[config.mk]
export PLATFORM = ihp-sg13g2
export DESIGN_NAME = ctrl_pc_redirect_flat
export DESIGN_NICKNAME = d
export VERILOG_FILES = /design/src/rtl/ctrl_pc_redirect_if.sv /design/src/rtl/ctrl_pc_redirect.sv /design/src/flat_wrapper.sv
export SDC_FILE = /design/constraint.sdc
export NUM_CORES = 1
export LEC_CHECK = 0
export BUFFER_PORTS_ARGS = -buffer_cell sg13g2_buf_2
export CAP_MARGIN = 40
export CORE_UTILIZATION = 50
export DETAILED_ROUTE_END_ITERATION = 16
export PLACE_DENSITY = 0.86
export SYNTH_ARGS = -nofsm -noshare
export SYNTH_HDL_FRONTEND = slang
export SYNTH_SLANG_ARGS = --single-unit
[constraint.sdc]
create_clock -name clk -period 1.1 [get_ports clk]
set_input_delay 0.11 -clock clk [delete_from_list [all_inputs] [get_ports clk]]
set_output_delay 0.11 -clock clk [all_outputs]
set_load 0.01 [all_outputs]
[src/rtl/ctrl_pc_redirect_if.sv]
// Fetch-control bundle between the pipeline (hazard unit, predictor, IFID decode)
// and the PC redirect controller.
interface ctrl_pc_redirect_if #(
  parameter int unsigned PC_W = 8
);
  logic            stall;
  logic            branch_taken;
  logic [PC_W-1:0] jump_target;
  logic            halt;
  logic [PC_W-1:0] pc;
  logic            invalidate_instr;
  logic            halted;
  logic [7:0]      taken_count;

  modport master (
    output stall, branch_taken, jump_target, halt,
    input  pc, invalidate_instr, halted, taken_count
  );

  modport slave (
    input  stall, branch_taken, jump_target, halt,
    output pc, invalidate_instr, halted, taken_count
  );
endinterface

[src/rtl/ctrl_pc_redirect.sv]
// Fetch PC sequencer with one-bubble taken-branch squash, stall hold, halt and a
// saturating redirect counter. All outputs are registered.
module ctrl_pc_redirect #(
  parameter int unsigned    PC_W     = 8,
  parameter logic [PC_W-1:0] RESET_PC = '0
) (
  input logic               clk,
  input logic               reset_n,
  ctrl_pc_redirect_if.slave bus
);

  typedef enum logic [1:0] {StRun, StSquash, StHalt} state_e;

  state_e          r_state;
  logic [PC_W-1:0] r_pc;
  logic            r_invalidate;
  logic            r_halted;
  logic [7:0]      r_taken_count;

  always_ff @(posedge clk or negedge reset_n) begin
    if (!reset_n) begin
      r_state       <= StRun;
      r_pc          <= RESET_PC;
      r_invalidate  <= 1'b0;
      r_halted      <= 1'b0;
      r_taken_count <= 8'h00;
    end else begin
      unique case (r_state)
        StRun: begin
          // A stall also holds IFID, so branch/halt are simply re-sampled later.
          if (!bus.stall) begin
            if (bus.branch_taken) begin
              r_pc         <= bus.jump_target;
              r_invalidate <= 1'b1;
              r_state      <= StSquash;
              if (r_taken_count != 8'hFF) begin
                r_taken_count <= r_taken_count + 8'd1;
              end
            end else if (bus.halt) begin
              r_halted <= 1'b1;
              r_state  <= StHalt;
            end else begin
              r_pc <= r_pc + 1'b1;
            end
          end
        end
        StSquash: begin
          // IFID holds the wrong-path instruction: its branch/halt are ignored.
          if (!bus.stall) begin
            r_pc         <= r_pc + 1'b1;
            r_invalidate <= 1'b0;
            r_state      <= StRun;
          end
        end
        StHalt: begin
        end
        default: begin
          r_state      <= StRun;
          r_invalidate <= 1'b0;
          r_halted     <= 1'b0;
        end
      endcase
    end
  end

  assign bus.pc               = r_pc;
  assign bus.invalidate_instr = r_invalidate;
  assign bus.halted           = r_halted;
  assign bus.taken_count      = r_taken_count;

endmodule

[src/flat_wrapper.sv]
// flat-port wrapper written by rule: the top's interface ports become plain ports
module ctrl_pc_redirect_flat 
#(
  parameter int unsigned    PC_W     = 8,
  parameter logic [PC_W-1:0] RESET_PC = '0
)
  (clk, reset_n, bus_stall, bus_branch_taken, bus_jump_target, bus_halt, bus_pc, bus_invalidate_instr, bus_halted, bus_taken_count);
  ctrl_pc_redirect_if #(.PC_W(PC_W)) bus_i ();
  input logic clk;
  input logic reset_n;
  input wire logic [$bits(bus_i.stall)-1:0] bus_stall;
  input wire logic [$bits(bus_i.branch_taken)-1:0] bus_branch_taken;
  input wire logic [$bits(bus_i.jump_target)-1:0] bus_jump_target;
  input wire logic [$bits(bus_i.halt)-1:0] bus_halt;
  output wire logic [$bits(bus_i.pc)-1:0] bus_pc;
  output wire logic [$bits(bus_i.invalidate_instr)-1:0] bus_invalidate_instr;
  output wire logic [$bits(bus_i.halted)-1:0] bus_halted;
  output wire logic [$bits(bus_i.taken_count)-1:0] bus_taken_count;
  assign bus_i.stall = bus_stall;
  assign bus_i.branch_taken = bus_branch_taken;
  assign bus_i.jump_target = bus_jump_target;
  assign bus_i.halt = bus_halt;
  assign bus_pc = bus_i.pc;
  assign bus_invalidate_instr = bus_i.invalidate_instr;
  assign bus_halted = bus_i.halted;
  assign bus_taken_count = bus_i.taken_count;
  ctrl_pc_redirect #(.PC_W(PC_W), .RESET_PC(RESET_PC)) u_core (.clk(clk), .reset_n(reset_n), .bus(bus_i));
endmodule
==> results of run 1 <==
-- worst reg2reg max path, stage delays in order, from the launching register on --
cell and delay (ns):
dfrbpq_1 0.25, nand2b_2 0.15, and2_1 0.17, buf_1 0.15
o21ai_1 0.08, a22oi_1 0.08
-- power by group through the flow --
stage	logic (uW)	clock network, uW	registers [uW]
6_report	815	240	1510
5_1_grt	917	278	1530
4_1_cts	812	245	1500
3_5_place_dp	807	0	1510
3_3_place_gp	779	0	1500
2_1_floorplan	429	0	1550
-- synth_stat cells (all sizes together), types with 4 or more instances --
| library cell | instances |
|---|---|
| nor2 | 6 |
| a21oi | 10 |
| a22oi | 5 |
| buf | 5 |
| dfrbpq | 20 |
| and2 | 5 |
| and4 | 4 |
| o21ai | 11 |
| nand2 | 12 |
| inv | 12 |
| mux2 | 5 |
| nand3 | 7 |
-- kinds of logic after synthesis --
kind of cell / count (synthesis) / share of synthesized area (%)
muxes: 5 / 4.57
and+or+nand+nor: 53 / 26.3
buffers and inverters: 17 / 6.00
DFF: 20 / 48.3
AOI/OAI and AO/OA: 30 / 14.8
-- sequential cells by signal (all words and copies together) (netlist names) --
signal / flops
u_core.bus.halted: 1
u_core.bus.invalidate_instr: 1
u_core.bus.pc: 8
u_core.bus.taken_count: 8
u_core.r_state: 2
-- placed cells by master (no fill, tap or decap) --
cell type and count:
nand4_1 3, nor2b_1 2, o21ai_1 11, nor2_1 6, mux2_2 1, a22oi_1 5, a21oi_1 9, buf_1 11
nand3b_1 2, a21o_1 2, dfrbpq_1 18, nand2_2 1, and4_1 4, dfrbpq_2 2, nor3_1 2, and2_1 5
nand2_1 11, a21oi_2 1, or2_2 1, mux2_1 4, nor4_1 1, or2_1 1, or4_1 1, inv_1 12
a221oi_1 2, nand3_1 7, nand2b_2 2, and3_1 2, nor4_2 2, buf_2 36
-- routing by layer --
| metal | vias up | wire length [um] | global-route usage (%) |
|---|---|---|---|
| Metal2 | 460 | 2200 | 17.2 |
| Metal4 | 0 | 183 | 0 |
| Metal5 | - | 0 | 0 |
| Metal3 | 46 | 1650 | 8.63 |
| Metal1 | 548 | - | - |
-- layout make-up --
cell class / instances / share of cell area (%)
Timing Repair Buffer: 42 / 15.1
Inverter: 12 / 2.73
Clock buffer: 5 / 1.90
Multi-Input combinational cell: 88 / 39.2
Sequential cell: 20 / 41.1
-- final timing paths --
path | startpoint | slack, ns | depth (start not counted) | endpoint
worst max-delay path | u_core.r_state[1]$_DFFE_PN0P_ | 0.09 | 5 | u_core.bus.pc[1]$_DFFE_PN0P_
worst min-delay path | bus_jump_target[0] | 0.12 | 3 | u_core.bus.pc[0]$_DFFE_PN0P_
worst max register to register | u_core.r_state[1]$_DFFE_PN0P_ | 0.09 | 5 | u_core.bus.pc[1]$_DFFE_PN0P_
worst min register to register | u_core.bus.invalidate_instr$_DFFE_PN0P_ | 0.31 | 2 | u_core.bus.invalidate_instr$_DFFE_PN0P_
max in group asynchronous | reset_n | 0.70 | 2 | u_core.bus.pc[1]$_DFFE_PN0P_
min in group asynchronous | reset_n | 0.16 | 1 | u_core.bus.taken_count[7]$_DFFE_PN0P_
-- what timing repair did --
item | in CTS | in global routing
hold buffers | 0 | 0
setup buffers | 0 | 3
gates resized for setup | 0 | 4
endpoints found under the setup margin | 0 | 7
-- per-stage QoR --
step / std cells / cell area (um2) / setup slack, ns / hold WS (ns)
after floorplan: 125 / 2030 / 0.130 / 0.207
after global placement: 159 / 2310 / 0.0964 / 0.285
after global routing: 167 / 2390 / 0.00323 / 0.101
after CTS: 164 / 2360 / 0.0259 / 0.113
final: 167 / 2390 / 0.0870 / 0.117
after detailed placement: 159 / 2310 / 0.0459 / 0.287
==> summary.md, run 1 <==
| Metric | Value |
|---|---|
| Run status | `completed` |
| Vias | `1054` |
| Delay-heaviest family, CP | `simple AND/OR/NAND/NOR gates` |
| Num CTS Buffers | `5` |
| Final Setup Violations | `0` |
| Unrepaired setup endpoints after global routing | `no` |
| Die W | `98.7 um` |
| Util after Layout | `62.4%` |
| Max Freq | `987 MHz` |
| Layout cell share with drive strength beyond 1 | `27.5%` |
| Die area | `9730 um2` |
| Max_cap viols | `0` |
| First-pass GRT wire length | `6460 um` |
| Root Buffer | `buf_2` |
| Distinct cell type count after synthesis | `30` |
| Fill cells | `211` |
| Top Ports | `31` |
| Synth area leader | `dfrbpq_1` |
| Post-route ant nets | `0` |
| Synth top area share | `48.3%` |
| Cell Pwr Density | `1070 nW/um2` |
| Max Root-Sink Buffers | `2` |
| TritonCTS clock tree | `built` |
| Crit-path max FO | `6` |
| Peak VDD IR | `0.00698 V` |
| Vias/cell | `6.31` |
| Synthesized area | `2030 um2` |
| Period utilization | `92.1%` |
| Initial core utilization | `52.9%` |
| WP buf/inv | `1` |
| Clock sink count | `20` |
| Main synth FF type | `dfrbpq_1` |
| Core area | `3830 um2` |
| Leak | `0.100 uW` |
| Std-Cell Rows | `16` |
| Multi-input logic area | `936 um2` |
| Initial drt markers | `133` |
| Total wire length | `4040 um` |
| # diodes | `0` |
| Critical path endpoint category | `flip-flop` |
| Die H | `98.7 um` |
| Mean Syn Cell Area | `16.2 um2` |
| Area delta synth->final | `18.0%` |
| Mapped Nets | `138` |
| FF/Latch Area | `983 um2` |
| Slew @ Worst Pin | `0.265 ns` |
| Crit path kind | `flip-flop to flip-flop` |
| Slew Limit Fails | `0` |
| Grt ovf | `0` |
| Later-pin clock latency in the skew report | `0.19 ns` |
| Port bufs | `30` |
| Crit start category | `flip-flop` |
| Avg WL per Cell | `24.2 um` |
| Top post-synthesis cells by area | `dfrbpq_1, o21ai_1, a21oi_1, nand2_1, mux2_1` |
| Sw frac | `29.4%` |
| Pre-Repair DR Iteration Count | `4` |
| Syn Inst Count | `125` |
| Tot Pwr | `2570 uW` |
| Logic pwr share | `31.7%` |
| Relative slew slack | `89.4%` |
| Setup TNS Final | `0 ns` |
| Largest stage delay on the critical path | `0.25 ns` |
| Initial antenna violation count | `0` |
| Worst Path Arrival | `1.08 ns` |
| Critical-path cell list | `nand2b_2 > and2_1 > buf_1 > o21ai_1 > a22oi_1` |
| Final nets | `182` |
| Worst-path clk slew | `0.06 ns` |
| Post-synthesis sequential area ratio | `48.3%` |
| Share of total power in the clock network | `9.4%` |
| Crit-path slowest cell | `dfrbpq_1` |
| # DRC | `0` |
| DP HPWL | `3210 um` |
| Net Sw Power | `754 uW` |
| Min-delay worst type | `primary input to flip-flop` |
| Final min period | `1.01 ns` |
| RePlAce Congestion | `0.487` |
| Vias in the first global route | `1029` |
| Largest net degree at the start of global routing | `9` |
| Critical path required time | `1.16 ns` |
| Well Taps | `0` |
| Sequential share of power | `58.9%` |
| Max-fanout violation count | `0` |
| Synthesized flop and latch total | `20` |
| Clock Skews | `0.00599 ns` |
| Fin. Hold Viols | `0` |
| CTS HTree Levels | `2` |
| Pint | `1810 uW` |
| Syn. warnings | `1` |
| GRT Total Usage | `6.18%` |
No activity file was read; power rests on OpenSTA's default activity.
==> inputs of run 2 (changes only) <==
--- a/config.mk
+++ b/config.mk
@@ -5,10 +5,12 @@
 export SDC_FILE = /design/constraint.sdc
 export NUM_CORES = 1
 export LEC_CHECK = 0
+export ABC_AREA = 1
 export BUFFER_PORTS_ARGS = -buffer_cell sg13g2_buf_2
 export CAP_MARGIN = 40
-export CORE_UTILIZATION = 50
+export CORE_AREA = 18 18 81 84
 export DETAILED_ROUTE_END_ITERATION = 16
+export DIE_AREA = 0 0 99 102
 export PLACE_DENSITY = 0.86
 export SYNTH_ARGS = -nofsm -noshare
 export SYNTH_HDL_FRONTEND = slang
==> run 2 against run 1 <==
Effect of this change:
- worst setup slack worse by 0.012 ns
- sequential power about the same
- clock power about the same
- cell count up 6.0%
- die area up 3.7%
- cell area down 0.68%
- maximum frequency down 1.2%
- critical path depth up 1
- first-iteration DRC count down 53%
- non-clock buffer count up 6
- largest cell class unchanged
==> summary.md, run 2 <==
| Metric | Value |
|---|---|
| Final Instance Area | `2380 um2 (was 2390 um2)` |
| Worst Path Arrival | `1.11 ns (was 1.08 ns)` |
| Avg WL per Cell | `21.5 um (was 24.2 um)` |
| GRT Total Usage | `5.31% (was 6.18%)` |
| Grt ovf | `0 (unchanged)` |
| Synth top area share | `51.3% (was 48.3%)` |
| Largest net degree at the start of global routing | `9 (unchanged)` |
| Synth area leader | `dfrbpq_1 (unchanged)` |
| Post-DP Area | `2230 um2 (was 2310 um2)` |
| FF/Latch Area | `983 um2 (unchanged)` |
| # diodes | `0 (unchanged)` |
| Metal2 wire length | `2060 um (was 2200 um)` |
| Top post-synthesis cells by area | `dfrbpq_1, nand2_1, o21ai_1, a21oi_1, inv_1 (was dfrbpq_1, o21ai_1, a21oi_1, nand2_1, mux2_1)` |
| Sw frac | `29.6% (was 29.4%)` |
| Synthesized area | `1910 um2 (was 2030 um2)` |
| Num CTS Buffers | `5 (unchanged)` |
| Logic pwr share | `34.2% (was 31.7%)` |
| Port bufs | `30 (unchanged)` |
| Syn Inst Count | `125 (unchanged)` |
| Max_cap viols | `0 (unchanged)` |
| Delay-heaviest family, CP | `simple AND/OR/NAND/NOR gates (unchanged)` |
| DP HPWL | `2900 um (was 3210 um)` |
| Fill cells | `231 (was 211)` |
| Vias/cell | `5.69 (was 6.31)` |
| Peak VDD IR | `0.00467 V (was 0.00698 V)` |
| Clock Skews | `0.00420 ns (was 0.00599 ns)` |
| First-pass GRT wire length | `5770 um (was 6460 um)` |
| Post-synthesis sequential area ratio | `51.3% (was 48.3%)` |
| WP buf/inv | `0 (was 1)` |
| Critical path required time | `1.19 ns (was 1.16 ns)` |
| Largest stage delay on the critical path | `0.21 ns (was 0.25 ns)` |
| Layout cell share with drive strength beyond 1 | `28.8% (was 27.5%)` |
| Later-pin clock latency in the skew report | `0.20 ns (was 0.19 ns)` |
| Relative slew slack | `92.9% (was 89.4%)` |
| Multi-input logic area | `816 um2 (was 936 um2)` |
| Cell Pwr Density | `1110 nW/um2 (was 1070 nW/um2)` |
| Pint | `1850 uW (was 1810 uW)` |
| CP dominant cell by count | `nand2_1` |
| Top Ports | `31 (unchanged)` |
| Initial antenna violation count | `0 (unchanged)` |
| Syn. warnings | `1 (unchanged)` |
| Most common cell after layout, fill and taps aside | `buf_2 (unchanged)` |
| Max Root-Sink Buffers | `2 (unchanged)` |
| Max Freq | `975 MHz (was 987 MHz)` |
| Std-Cell Rows | `17 (was 16)` |
| Highest routed layer | `Metal4 (unchanged)` |
| Root Buffer | `buf_2 (unchanged)` |
| Sequential share of power | `56.5% (was 58.9%)` |
| Period utilization | `93.2% (was 92.1%)` |
| Slew @ Worst Pin | `0.177 ns (was 0.265 ns)` |
| Final Setup Violations | `0 (unchanged)` |
| Vias in the first global route | `999 (was 1029)` |
| Slew Limit Fails | `0 (unchanged)` |
| # DRC | `0 (unchanged)` |
| Mean Syn Cell Area | `15.3 um2 (was 16.2 um2)` |
| Worst-path clk slew | `0.06 ns (about the same)` |
| Initial core utilization | `47.6% (was 52.9%)` |
| Min-delay worst type | `primary input to flip-flop (unchanged)` |
| Crit-path max FO | `4 (was 6)` |
| Well Taps | `0 (unchanged)` |
| Area delta synth->final | `24.3% (was 18.0%)` |
| Clock sink count | `20 (unchanged)` |
| Max-fanout violation count | `0 (unchanged)` |
| WL Metal3 | `1650 um (about the same)` |
| Mapped Nets | `138 (unchanged)` |
| Metal4 wire length | `100 um (was 183 um)` |
| Core area | `4010 um2 (was 3830 um2)` |
| Pre-Repair DR Iteration Count | `4 (unchanged)` |
| Synthesized flop and latch total | `20 (unchanged)` |
| Synth cell count leaders | `nand2_1, dfrbpq_1, o21ai_1, inv_1, a21oi_1 (was dfrbpq_1, inv_1, nand2_1, o21ai_1, a21oi_1)` |
| Distinct cell type count after synthesis | `23 (was 30)` |
| Initial drt markers | `63 (was 133)` |
| CTS HTree Levels | `2 (unchanged)` |
| Net Sw Power | `780 uW (was 754 uW)` |
| Total wire length | `3810 um (was 4040 um)` |
| Leak | `0.113 uW (was 0.100 uW)` |
| Crit-path slowest cell | `dfrbpq_1 (unchanged)` |
| Die H | `102 um (was 98.7 um)` |
| Critical path endpoint category | `flip-flop (unchanged)` |
| Final min period | `1.03 ns (was 1.01 ns)` |
| RePlAce Congestion | `0.472 (was 0.487)` |
| Critical-path cell list | `nand3_1 > nor3_2 > nand2_1 > o21ai_1 > nand2_1 > nand2_1 (was nand2b_2 > and2_1 > buf_1 > o21ai_1 > a22oi_1)` |
| Tot Pwr | `2630 uW (was 2570 uW)` |
| Crit path kind | `flip-flop to flip-flop (unchanged)` |
| TritonCTS clock tree | `built (unchanged)` |
| Fin. Hold Viols | `0 (unchanged)` |
| Final nets | `192 (was 182)` |
| Run status | `completed (unchanged)` |
| Die area | `10100 um2 (was 9730 um2)` |
| Main synth FF type | `dfrbpq_1 (unchanged)` |
| Vias | `1008 (was 1054)` |
| Crit start category | `flip-flop (unchanged)` |
| Top-count cell post-synth | `nand2_1 (was dfrbpq_1)` |
| Die W | `99 um (was 98.7 um)` |
| Share of total power in the clock network | `9.2% (was 9.4%)` |
| Most frequent cells in the layout | `buf_2, nand2_1, dfrbpq_1 (was buf_2, dfrbpq_1, inv_1)` |
| Post-route ant nets | `0 (unchanged)` |
## run 2: power by group through the flow
stage,Sequential [uW],Clock (uW),Combinational [uW]
after floorplan,1550,0,427
after global placement,1490,0,808
after detailed placement,1500,0,833
after CTS,1480,244,839
after global routing,1520,278,1010
final,1490,243,901
## run 2: kinds of logic (layout without fill, tap and decap cells)
family	count (synthesis)	in the layout	share of synthesized area (%)
and+or+nand+nor	52	52	23.2
xor gates and xnor gates	6	6	4.56
AOI/OAI and AO/OA	30	30	14.8
buffers and inverters	17	69	6.17
DFF	20	20	51.3
## run 2: final timing paths
kind | from | end | slack, ns | cells after the start
hold / removal | bus_jump_target[0] | u_core.bus.pc[0]$_DFFE_PN0P_ | 0.08 | 3
hold reg to reg | u_core.bus.halted$_DFFE_PN0P_ | u_core.bus.halted$_DFFE_PN0P_ | 0.30 | 2
max in group asynchronous | reset_n | u_core.bus.invalidate_instr$_DFFE_PN0P_ | 0.72 | 2
setup / recovery | u_core.bus.pc[2]$_DFFE_PN0P_ | u_core.bus.pc[5]$_DFFE_PN0P_ | 0.07 | 6
min in group asynchronous | reset_n | u_core.bus.pc[1]$_DFFE_PN0P_ | 0.14 | 1
setup reg to reg | u_core.bus.pc[2]$_DFFE_PN0P_ | u_core.bus.pc[5]$_DFFE_PN0P_ | 0.07 | 6
## run 2: per-layer routing
metal | vias up | track usage [%]
Metal1 | 532 | -
Metal2 | 454 | 13.2
Metal3 | 22 | 8.40
Metal4 | 0 | 0.0940
Metal5 | - | 0
## run 2: through the flow
step	util [%]	cells	hold slack [ns]	setup TNS (ns)	setup WS (ns)
global placement	55.5	163	0.283	0	0.139
floorplan	-	125	0.207	0	0.131
detailed placement	55.5	163	0.286	0	0.0948
finish	59.2	177	0.0827	0	0.0748
CTS	56.7	168	0.0811	0	0.0739
global route	59.2	177	0.0666	-0.110	-0.0618
## run 2: worst reg2reg max path: stages (launching register included)
cell and delay (ns):
dfrbpq_1 0.21, nand3_1 0.15, nor3_2 0.19, nand2_1 0.12
o21ai_1 0.13, nand2_1 0.08, nand2_1 0.04
## run 2: layout make-up
| cell class | instances | share of cell area, % |
|---|---|---|
| inverters | 16 | 3.97 |
| multi-input cells | 88 | 34.4 |
| flip-flops and latches | 20 | 41.4 |
| repair buffers | 48 | 18.3 |
| clock buffers | 5 | 1.91 |
## run 2: repair_timing
action | 4_1_cts | 5_1_grt
hold buffers | 0 | 0
setup endpoints to repair | 0 | 10
resized for setup | 0 | 5
setup buffers | 0 | 9
==> inputs of run 3 (changes only) <==
==> constraint.sdc (replaced) <==
create_clock -name clk -period 1.1 [get_ports clk]
set_input_delay 0.165 -clock clk [delete_from_list [all_inputs] [get_ports clk]]
set_output_delay 0.165 -clock clk [all_outputs]
set_load 0.01 [all_outputs]
==> run 3 against run 2 <==
Effect of this change:
- register-to-register slack improved by 0.02 ns
- cell count rose by 0.56%
- utilization fell by 0.27 points
- cell area fell by 0.46%
- largest power group unchanged
- highest routed layer unchanged
==> summary.md, run 3 (same netlist as run 2, synthesis figures left out) <==
| Metric | Value |
|---|---|
| Run status | `completed (unchanged)` |
| Clock sink count | `20 (unchanged)` |
| Min-delay worst type | `primary input to flip-flop (unchanged)` |
| CTS HTree Levels | `2 (unchanged)` |
| Hold path depth | `3 (unchanged)` |
| RR Startpoint | `u_core.bus.taken_count[0]$_DFFE_PN0P_ (was u_core.bus.pc[2]$_DFFE_PN0P_)` |
| Min Hold Slack | `0.152 ns (was 0.0827 ns)` |
| Crit-path slowest cell | `dfrbpq_1 (unchanged)` |
| Max Freq | `993 MHz (was 975 MHz)` |
| Cell Pwr Density | `1100 nW/um2 (was 1110 nW/um2)` |
| Slew @ Worst Pin | `0.161 ns (was 0.177 ns)` |
| Tot Pwr | `2610 uW (was 2630 uW)` |
| Crit path kind | `flip-flop to flip-flop (unchanged)` |
| Hold_sp | `bus_jump_target[1] (was bus_jump_target[0])` |
| Initial drt markers | `89 (was 63)` |
| Crit-path max FO | `8 (was 4)` |
| R2r worst-path depth | `9 (was 6)` |
| Pre-Repair DR Iteration Count | `4 (unchanged)` |
| Layer with the highest usage | `Metal2 (unchanged)` |
| # DRC | `0 (unchanged)` |
| Worst Path Arrival | `1.06 ns (was 1.11 ns)` |
| Final min period | `1.01 ns (was 1.03 ns)` |
| Total wire length | `3660 um (was 3810 um)` |
| CP dominant cell by count | `nand2_2 (was nand2_1)` |
| Die H | `102 um (unchanged)` |
| Clock Skews | `0.00299 ns (was 0.00420 ns)` |
| Port bufs | `30 (unchanged)` |
| DP HPWL | `2930 um (was 2900 um)` |
| First-pass GRT wire length | `5890 um (was 5770 um)` |
| Place WS | `0.0730 ns (was 0.0948 ns)` |
| TritonCTS clock tree | `built (unchanged)` |
| Period utilization | `91.6% (was 93.2%)` |
| Most common cell after layout, fill and taps aside | `buf_2 (unchanged)` |
| Die W | `99 um (unchanged)` |
| Avg WL per Cell | `20.5 um (was 21.5 um)` |
| Well Taps | `0 (unchanged)` |
| Critical-path cell list | `nand3_1 > nor2_2 > nand2_2 > nor2b_2 > nand2b_2 > nand2_2 > buf_8 > nand2_1 > o21ai_1 (was nand3_1 > nor3_2 > nand2_1 > o21ai_1 > nand2_1 > nand2_1)` |
| Grt ovf | `0 (unchanged)` |
| # diodes | `0 (unchanged)` |
| Critical path required time | `1.15 ns (was 1.19 ns)` |
| GRT Total Usage | `5.36% (was 5.31%)` |
| Final Setup Violations | `0 (unchanged)` |
| Metal4 GRT Util | `0% (was 0.0940%)` |
| Max-fanout violation count | `0 (unchanged)` |
| Core area | `4010 um2 (unchanged)` |
| Top Ports | `31 (unchanged)` |
| Reg2reg end | `u_core.bus.taken_count[3]$_DFFE_PN0P_ (was u_core.bus.pc[5]$_DFFE_PN0P_)` |
| Metal2 usage | `13.7% (was 13.2%)` |
| WP buf/inv | `1 (was 0)` |
| Worst reg2reg setup slack | `0.09 ns (was 0.07 ns)` |
| Max Root-Sink Buffers | `2 (unchanged)` |
| Die area | `10100 um2 (unchanged)` |
| Crit start category | `flip-flop (unchanged)` |
| Num CTS Buffers | `5 (unchanged)` |
| Final worst-path setup slack | `0.0925 ns (was 0.0748 ns)` |
| Vias | `957 (was 1008)` |
| # hold bufs at CTS | `0 (unchanged)` |
| Max_cap viols | `0 (unchanged)` |
| Vias/cell | `5.38 (was 5.69)` |
| Std-Cell Rows | `17 (unchanged)` |
| Worst-path clk slew | `0.06 ns (about the same)` |
| Hold path endpoint | `u_core.bus.pc[1]$_DFFE_PN0P_ (was u_core.bus.pc[0]$_DFFE_PN0P_)` |
| Largest stage delay on the critical path | `0.19 ns (was 0.21 ns)` |
| Post-route ant nets | `0 (unchanged)` |
| Relative slew slack | `93.6% (was 92.9%)` |
| Initial antenna violation count | `0 (unchanged)` |
| Layout cell share with drive strength beyond 1 | `27.5% (was 28.8%)` |
| Delay-heaviest family, CP | `simple AND/OR/NAND/NOR gates (unchanged)` |
| Leak | `0.116 uW (was 0.113 uW)` |
| Slew Limit Fails | `0 (unchanged)` |
| Root Buffer | `buf_2 (unchanged)` |
| Later-pin clock latency in the skew report | `0.19 ns (was 0.20 ns)` |
| Final nets | `193 (was 192)` |
| Vias in the first global route | `968 (was 999)` |
| Largest net degree at the start of global routing | `9 (unchanged)` |
| Critical path endpoint category | `flip-flop (unchanged)` |
| Most frequent cells in the layout | `buf_2, nand2_1, dfrbpq_1 (unchanged)` |
| Metal3 usage | `8.29% (was 8.40%)` |
| RePlAce Congestion | `0.472 (unchanged)` |
| Area delta synth->final | `23.7% (was 24.3%)` |
| Peak VDD IR | `0.0198 V (was 0.00467 V)` |
| Initial core utilization | `47.6% (unchanged)` |
| Fin. Hold Viols | `0 (unchanged)` |
## run 3: cell count changes in the layout (fill, tap and decap cells not counted)
cell,previous run,this run
dfrbpq_1,18,20
dfrbpq_2,2,0
buf_1,16,17
buf_2,35,36
buf_8,2,1
## run 3: final cells by class
class / count / area, um2
Fill cell: 217 / 1650
Timing Repair Buffer: 49 / 428
Multi-Input combinational cell: 88 / 816
Clock buffer: 5 / 45.4
Inverter: 16 / 94.3
Sequential cell: 20 / 980
## run 3: metrics by stage
step           cells   TNS, ns  cell area (um2)  util, %
3_5_place_dp     163         0             2230     55.5
3_3_place_gp     163         0             2230     55.5
5_1_grt          178  -0.00798             2360     59.0
2_1_floorplan    125         0             1910        -
4_1_cts          168         0             2270     56.7
6_report         178         0             2360     59.0
## run 3: routing by layer
metal / share of wire, % / wire length (um)
Metal3: 43 / 1580
Metal2: 54 / 1970
Metal4: 3.0 / 109
Metal5: 0 / 0
## run 3: where the power goes
group	switching, uW	total, uW	internal, uW
logic	499	893	393
clock network	145	236	90.4
registers	128	1480	1350
total	773	2610	1840
## run 3: how the worst max path moves through the flow
stage | depth (start not counted) | startpoint | to | slack (ns)
2_1_floorplan | 9 | u_core.bus.taken_count[0]$_DFFE_PN0P_ | u_core.bus.taken_count[4]$_DFFE_PN0P_ | 0.13
3_3_place_gp | 9 | u_core.bus.taken_count[2]$_DFFE_PN0P_ | u_core.bus.taken_count[1]$_DFFE_PN0P_ | 0.14
3_5_place_dp | 9 | u_core.bus.taken_count[2]$_DFFE_PN0P_ | u_core.bus.taken_count[3]$_DFFE_PN0P_ | 0.07
4_1_cts | 6 | u_core.r_state[1]$_DFFE_PN0P_ | u_core.bus.taken_count[4]$_DFFE_PN0P_ | 0.04
5_1_grt | 7 | u_core.r_state[1]$_DFFE_PN0P_ | u_core.bus.pc[2]$_DFFE_PN0P_ | -0.007
6_report | 9 | u_core.bus.taken_count[0]$_DFFE_PN0P_ | u_core.bus.taken_count[3]$_DFFE_PN0P_ | 0.09
## run 3: repair_timing
action	4_1_cts	5_1_grt
setup buffers	0	10
setup endpoints to repair	0	9
resized for setup	0	4
## run 3: tightest hold or removal path: stages
cell and delay, ns:
buf_2 0.06, nand2_1 0.04, a21oi_1 0.06
